`config.mk`:
```
export PLATFORM = ihp-sg13g2
export DESIGN_NAME = pwm_output_stage
export DESIGN_NICKNAME = d
export VERILOG_FILES = /design/src/rtl/pwm_output_stage.sv
export SDC_FILE = /design/constraint.sdc
export NUM_CORES = 1
export LEC_CHECK = 0
export ABC_AREA = 1
export BUFFER_PORTS_ARGS = -buffer_cell sg13g2_buf_2
export CAP_MARGIN = 25
export CORE_MARGIN = 25
export CORE_UTILIZATION = 55
export CTS_BUF_LIST = sg13g2_buf_4 sg13g2_buf_8 sg13g2_buf_16
export CTS_CLUSTER_DIAMETER = 30
export DETAILED_ROUTE_END_ITERATION = 10
export PLACE_DENSITY = 0.9
export SETUP_SLACK_MARGIN = 0.15
export SYNTH_ARGS = -nofsm -noshare
export SYNTH_HDL_FRONTEND = slang
export SYNTH_SLANG_ARGS = --single-unit
```
`constraint.sdc`:
```
create_clock -name clk -period 4.45 [get_ports clk]
set_clock_uncertainty 0.2 [all_clocks]
set_input_delay 0.89 -clock clk [delete_from_list [all_inputs] [get_ports clk]]
set_output_delay 0.89 -clock clk [all_outputs]
set_load 0.05 [all_outputs]
```
`src/rtl/pwm_output_stage.sv`:
```
// PWM output stage: prescaler, 8-bit period counter and per-pin enable/PWM mux.
// Optional PWM_SHADOW_EN: duty is latched once per period at the wrap tick.
module pwm_output_stage #(
  parameter int unsigned CLK_DIV = 13,
  parameter int unsigned PRESC_W = 16
) (
  input  logic        clk,
  input  logic        rst,
  input  logic [7:0]  en_reg_out_7_0,
  input  logic [7:0]  en_reg_out_15_8,
  input  logic [7:0]  en_reg_pwm_7_0,
  input  logic [7:0]  en_reg_pwm_15_8,
  input  logic [7:0]  pwm_duty_cycle,
  output logic [15:0] out,
  output logic        period_start
);

  localparam logic [PRESC_W-1:0] PRESC_MAX = PRESC_W'(CLK_DIV - 1);

  logic [PRESC_W-1:0] presc_cnt;
  logic [7:0]         pwm_cnt;
  logic [7:0]         duty_active;
  logic               tick;
  logic               wrap;
  logic               pwm_lvl;
  logic [15:0]        en_out;
  logic [15:0]        en_pwm;

  assign en_out = {en_reg_out_15_8, en_reg_out_7_0};
  assign en_pwm = {en_reg_pwm_15_8, en_reg_pwm_7_0};
  assign tick   = (presc_cnt == PRESC_MAX);
  assign wrap   = tick && (pwm_cnt == 8'hFF);

  always_ff @(posedge clk) begin
    if (rst) begin
      presc_cnt <= '0;
      pwm_cnt   <= '0;
    end else begin
      presc_cnt <= tick ? '0 : presc_cnt + 1'b1;
      if (tick) pwm_cnt <= pwm_cnt + 8'd1;
    end
  end

`ifdef PWM_SHADOW_EN
  always_ff @(posedge clk) begin
    if (rst)       duty_active <= '0;
    else if (wrap) duty_active <= pwm_duty_cycle;
  end
`else
  assign duty_active = pwm_duty_cycle;
`endif

  // 0xFF is forced high so the full-scale setting never drops for the count 255
  always_comb begin
    pwm_lvl = 1'b0;
    if (duty_active == 8'hFF) pwm_lvl = 1'b1;
    else                      pwm_lvl = (pwm_cnt < duty_active);
  end

  always_ff @(posedge clk) begin
    if (rst) begin
      out          <= '0;
      period_start <= 1'b0;
    end else begin
      out          <= en_out & (~en_pwm | {16{pwm_lvl}});
      period_start <= wrap;
    end
  end

endmodule

```
==> results of run 1 <==
-- synthesized netlist by cell type --
cell type / n / area [um^2]
inv_1: 28 / 152
tiehi: 1 / 7.26
nand2b_2: 1 / 14.5
nor2_2: 1 / 10.9
nor2_1: 31 / 225
nor3_1: 21 / 191
and3_1: 1 / 12.7
o21ai_1: 6 / 54.4
nand3b_1: 2 / 25.4
a22oi_1: 5 / 54.2
nand3_1: 4 / 36.3
nand2_1: 25 / 181
nand2b_1: 3 / 27.2
and2_1: 1 / 9.07
a21oi_1: 18 / 163
dfrbpq_1: 41 / 2010
xor2_1: 1 / 14.5
nor3_2: 2 / 32.7
nand4_1: 3 / 32.7
nor2b_1: 3 / 27.2
nor4_1: 3 / 32.7
nor2b_2: 1 / 12.7
buf_1: 5 / 36.3
nand2_2: 3 / 32.7
-- final timing paths --
path,startpoint,to,slack (ns),cells past startpoint
setup / recovery,pwm_duty_cycle[1],out[14],2.40,12
setup reg to reg,presc_cnt[9],period_start,2.78,8
hold reg to reg,pwm_cnt[6],period_start,0.09,2
hold / removal,pwm_cnt[6],period_start,0.09,2
-- kinds of logic after synthesis --
family / after synthesis / synth area share (%)
compound gates: 29 / 8.01
xor+xnor: 1 / 0.428
buf+inv: 33 / 5.56
flops: 41 / 59.2
other cells: 1 / 0.214
simple gates: 105 / 26.6
-- report_power, final --
group	total (mW)	internal, mW	switching [mW]
registers	0.508	0.506	0.00208
logic	0.0474	0.0172	0.0303
clock network	0.164	0.0789	0.0845
-- area by class of cell --
cell class	count	area share, %
Clock buffer	9	2.98
Sequential cell	41	45.8
Timing Repair Buffer	64	13.0
Tie cell	41	6.78
Inverter	28	3.47
Clock inverter	7	0.868
Multi-Input combinational cell	135	27.1
-- registers in the layout, indices dropped and copies added (netlist names) --
name	flops
out	16
period_start	1
presc_cnt	16
pwm_cnt	8
-- worst max-delay path, delay by kind of cell --
family / cells / cell delay (ns)
AO/OA/AOI/OAI: 4 / 0.37
buffers and inverters: 4 / 0.46
AND/OR/NAND/NOR: 4 / 0.23
-- metrics by stage --
step	std cells	total power, mW	instance area, um^2	setup slack (ns)
2_1_floorplan	250	0.539	3690	2.47
3_3_place_gp	309	0.560	4220	2.25
3_5_place_dp	309	0.561	4220	2.19
4_1_cts	325	0.724	4390	2.43
5_1_grt	325	0.745	4390	2.33
6_report	325	0.719	4390	2.40
-- metal layers --
layer	part of all wire [%]	vias to the layer above
Metal3	35	40
Metal1	-	902
Metal5	0.15	-
Metal2	62	637
Metal4	2.8	2
-- cell usage in the layout, fill, tap and decap left out, drive strengths merged, types with 3 or more instances in the layout --
cell type,instances
inv,35
nor3,23
dfrbpq,41
buf,73
o21ai,6
tiehi,41
nand2b,4
nand2,28
nor2b,4
a22oi,5
nor2,32
a21oi,18
nand4,3
nand3,4
nor4,3
==> flow_summary_export.csv, run 1 <==
group,metric,value,unit
outcome,status,"completed",
die,rows,20,
drt,route.metal4.wl,188,um
flow_run,maxCapViolations,0,
global_route,metal2_usage,16.8,%
cts,clkSinkCount,41,
synth,ys_seq_elements,41,
cts,postCtsSetupBuffers,0,
timing,tightest_slew,0.269,ns
global_route,grt_pass1_wl,9980,um
placed_design,dp_hpwl,5580,um
synth,ys_types,24,
power_and_ir_drop,p_leak,116,nW
drt,drt-metal2-wl,4170,um
drt,routed-via-count,1581,
cts,cts_made_buffers,9,
layout,multi_input_area,1190,um^2
layout,seq_area,2010,um^2
placed_design,gp_congestion,0.566,
critical_path,worstSetupEndpointType,"flop",
timing,maxSlewHeadroom,89.3,%
power_and_ir_drop,power.density,164,nW/um^2
timing,drv_fanout,0,
timing,setup_tns,0,ns
drt,wirelength,6700,um
cts,clk_latency,0.23,ns
drt,drc,0,
critical_path,slowest_stage,"buf_1",
cts,cts_buffer_depth,2,
cts,cts-hold-fix-buffers,0,
critical_path,critical_path_class,"in2reg",
layout,num-fill-cells,271,
timing,drv_slew,0,
timing,rsz0062_at_grt,"false",
cts,clk_pin_slew,0.05,ns
critical_path,required,4.35,ns
critical_path,worst_ep_arrival_time,1.95,ns
cts,htree_levels,3,
global_route,grtUsagemetal4,0,%
synth,yosysSeqAreaShare,59.2,%
global_route,first_global_vias,1573,
die,fp.dieArea,16500,um^2
layout,drive_gt1_share,23.1,%
global_route,gr-total-overflow,0,
critical_path,worstPathMaxFanout,8,
drt,first_pass_iters,4,
timing,hold-worst-slack,0.0908,ns
layout,syn2layout_area_growth,29.2,%
layout,antenna_cells,0,
global_route,grt_use_metal3,7.44,%
cts,cts_resized,0,
die,start_util,57.7,%
synth,syn-instance-count,210,
die,core-area,5880,um^2
timing,max_freq,0.488,GHz
synth,netlist_area,3390,um^2
timing,hold_violations,0,
drt,final_antenna_net_count,0,
timing,period_needed,2.05,ns
die,tapCellCount,0,
cts,cts_tree,"built",
layout,layout.nets,362,
min_path,hold_path_class,"reg2reg",
global_route,grt_max_degree,9,
timing,finalCritPeriodShare,46.0,%
critical_path,cp_cell_sequence,"buf_2 -> inv_1 -> nor2_1 -> o21ai_1 -> nand2_1 -> nand2_1 -> a21oi_1 -> nand2b_1 -> o21ai_1 -> buf_1 -> buf_1 -> a21oi_1",
timing,setup_viol,0,
layout,fin_util,74.6,%
drt,wl_per_cell,20.6,um
global_route,antenna_found_initial,0,
die,io_pins,59,
cts,cts-root-buf,"buf_4",
global_route,busiest_layer,"Metal2",
die,die_h,129,um
drt,vias_per_cell,4.86,
synth,syn-mean-instance-area,16.2,um^2
synth,synth_warnings,1,
global_route,grt_util_all_layers,5.78,%
critical_path,critPathMaxStageDelay,0.18,ns
drt,drt-initial-drc-count,74,
power_and_ir_drop,peakVddDrop,1.10,mV
drt,route.metal3.wl,2330,um
placed_design,port_buffers,58,
die,fp.dieW,129,um
critical_path,start_kind,"primary input",
(Power assumes the default switching activity.)
==> run 2: changes to the inputs <==
--- a/config.mk
+++ b/config.mk
@@ -9,11 +9,11 @@
 export BUFFER_PORTS_ARGS = -buffer_cell sg13g2_buf_2
 export CAP_MARGIN = 25
 export CORE_MARGIN = 25
-export CORE_UTILIZATION = 55
+export CORE_UTILIZATION = 52
 export CTS_BUF_LIST = sg13g2_buf_4 sg13g2_buf_8 sg13g2_buf_16
 export CTS_CLUSTER_DIAMETER = 30
 export DETAILED_ROUTE_END_ITERATION = 10
-export PLACE_DENSITY = 0.9
+export PLACE_DENSITY = 0.86
 export SETUP_SLACK_MARGIN = 0.15
 export SYNTH_ARGS = -nofsm -noshare
 export SYNTH_HDL_FRONTEND = slang
==> constraint.sdc (replaced) <==
create_clock -name clk -period 2.1 [get_ports clk]
set_clock_uncertainty 0.2 [all_clocks]
set_input_delay 0.42 -clock clk [delete_from_list [all_inputs] [get_ports clk]]
set_output_delay 0.42 -clock clk [all_outputs]
set_load 0.05 [all_outputs]
==> run 2 against run 1 <==
Non-clock buffer count stayed put; via count is 0.63% higher; setup slack worse by 2.0 ns; global-route usage decreased by 0.39 points.
==> flow_summary_export.csv, run 2 (same netlist as run 1, synthesis figures left out) <==
group,metric,value,unit
placed_design,port_buffers,58,
cts,cts_resized,0,
drt,route.metal3.wl,2600,um
die,die_h,131,um
die,tapCellCount,0,
min_path,hold_path_class,"reg2reg",
die,fp.dieArea,17100,um^2
power_and_ir_drop,p_total,1.52,mW
placed_design,place_inst,309,
layout,syn2layout_area_growth,29.2,%
power_and_ir_drop,switching_share,15.9,%
die,start_util,56.0,%
critical_path,crit_start,"presc_cnt[2]",
flow_run,maxCapViolations,0,
cts,cts-root-buf,"buf_4",
power_and_ir_drop,comb_power_share,6.6,%
cts,postCtsSetupBuffers,0,
power_and_ir_drop,power.density,346,nW/um^2
cts,cts_made_buffers,9,
layout,final_cells,325,
critical_path,required,2.00,ns
layout,antenna_cells,0,
critical_path,rrSetupSlack,0.44,ns
timing,setup_viol,0,
layout,layout.nets,362,
layout,reg_top3,"out (16), presc_cnt (16), pwm_cnt (8)",
global_route,gr-total-overflow,0,
drt,route.metal4.wl,164,um
power_and_ir_drop,p_leak,124,nW
critical_path,worstSetupEndpointType,"flop",
global_route,grt_max_degree,9,
timing,rsz0062_at_grt,"false",
critical_path,cp_cell_sequence,"nand2_2 -> nor2_2 -> nand4_1 -> nor3_2 -> nand4_1 -> nor3_2 -> nand2_2 -> nand2b_2 -> nor2b_2",
power_and_ir_drop,seqPwrFrac,71.0,%
cts,clk_latency,0.22,ns
drt,final_antenna_net_count,0,
timing,maxSlewHeadroom,88.2,%
cts,cts_tree,"built",
timing,max_freq,0.603,GHz
critical_path,r2r-end,"presc_cnt[15]",
drt,drc,0,
cts,cts-hold-fix-buffers,0,
placed_design,dp_hpwl,5470,um
drt,routed-via-count,1591,
layout,final_cell_mix,"buf_2, dfrbpq_1, tiehi",
critical_path,crit_buf_inv,0,
power_and_ir_drop,switchingPower,241,uW
cts,cts_buffer_depth,2,
die,core-area,6060,um^2
drt,vias_per_cell,4.90,
placed_design,gp_congestion,0.532,
layout,num-fill-cells,300,
power_and_ir_drop,clock_power_share,22.4,%
critical_path,critPathMaxStageDelay,0.22,ns
critical_path,critical_path_class,"reg2reg",
global_route,grt_pass1_wl,10100,um
die,fp.dieW,131,um
layout,final_common_cell,"buf_2",
timing,finalCritPeriodShare,78.9,%
layout,seq_area,2010,um^2
timing,period_needed,1.66,ns
power_and_ir_drop,peakVddDrop,4.12,mV
power_and_ir_drop,internal_power,1.28,mW
timing,hold_violations,0,
global_route,antenna_found_initial,0,
timing,hold-worst-slack,0.0932,ns
critical_path,worst_ep_arrival_time,1.56,ns
timing,tightest_slew,0.296,ns
critical_path,reg2regPathDepth,9,
drt,wl_per_cell,20.3,um
drt,wirelength,6610,um
timing,drv_slew,0,
global_route,grt_util_all_layers,5.39,%
cts,htree_levels,3,
critical_path,start_kind,"flop",
critical_path,worstSetupEndpoint,"presc_cnt[15]",
global_route,first_global_vias,1647,
outcome,status,"completed",
critical_path,slowest_stage,"nand4_1",
critical_path,cp_num_cells,9,
cts,clkSinkCount,41,
die,rows,20,
drt,drt-initial-drc-count,86,
layout,drive_gt1_share,23.1,%
timing,setup_tns,0,ns
critical_path,r2r-start,"presc_cnt[2]",
timing,drv_fanout,0,
drt,drt-metal2-wl,3840,um
layout,multi_input_area,1190,um^2
die,io_pins,59,
critical_path,worstPathMaxFanout,4,
critical_path,crit_family,"simple AND/OR/NAND/NOR gates",
drt,first_pass_iters,4,
cts,clk_pin_slew,0.04,ns
[run 2: cell counts in the layout (fill, tap and decap cells not counted)]
Identical to the previous run, type by type.
[run 2: cell type report]
type / instances / area share [%]
clock buffers: 9 / 2.98
clock inverters: 7 / 0.868
inverters: 28 / 3.47
multi-input cells: 135 / 27.1
flip-flops and latches: 41 / 45.8
tie cells: 41 / 6.78
repair buffers: 64 / 13.0
[run 2: tightest hold or removal path, cell delays in order, from the launching register on]
cell,delay [ns]
dfrbpq_1,0.19
nand3_1,0.05
nor2_1,0.03
[run 2: power by group through the flow]
stage / clock (mW) / combinational [mW] / sequential, mW
floorplan: 0 / 0.0264 / 1.12
global placement: 0 / 0.0973 / 1.09
detailed placement: 0 / 0.0986 / 1.09
CTS: 0.352 / 0.0994 / 1.08
global route: 0.383 / 0.109 / 1.08
finish: 0.340 / 0.0998 / 1.08
[run 2: metal layers]
layer / track usage, % / vias to the layer above / part of all wire [%]
Metal3: 7.87 / 34 / 39
Metal4: 0.131 / 0 / 2.5
Metal2: 14.3 / 656 / 58
Metal5: 0 / - / 0
Metal1: - / 901 / -
[run 2: worst min path at each step]
stage | start | end | slack (ns) | cells past startpoint
2_1_floorplan | presc_cnt[0] | presc_cnt[0] | 0.06 | 1
3_3_place_gp | presc_cnt[0] | presc_cnt[0] | 0.07 | 1
3_5_place_dp | pwm_cnt[6] | period_start | 0.08 | 2
4_1_cts | pwm_cnt[6] | period_start | 0.09 | 2
5_1_grt | en_reg_pwm_7_0[6] | out[6] | 0.11 | 2
6_report | pwm_cnt[6] | period_start | 0.09 | 2
[run 2: through the flow]
step	area (um^2)	util (%)	worst slack, ns
finish	4390	72.4	0.443
global route	4390	72.4	0.250
CTS	4390	72.4	0.439
detailed placement	4220	69.6	0.392
global placement	4220	69.6	0.449
floorplan	3690	-	0.586
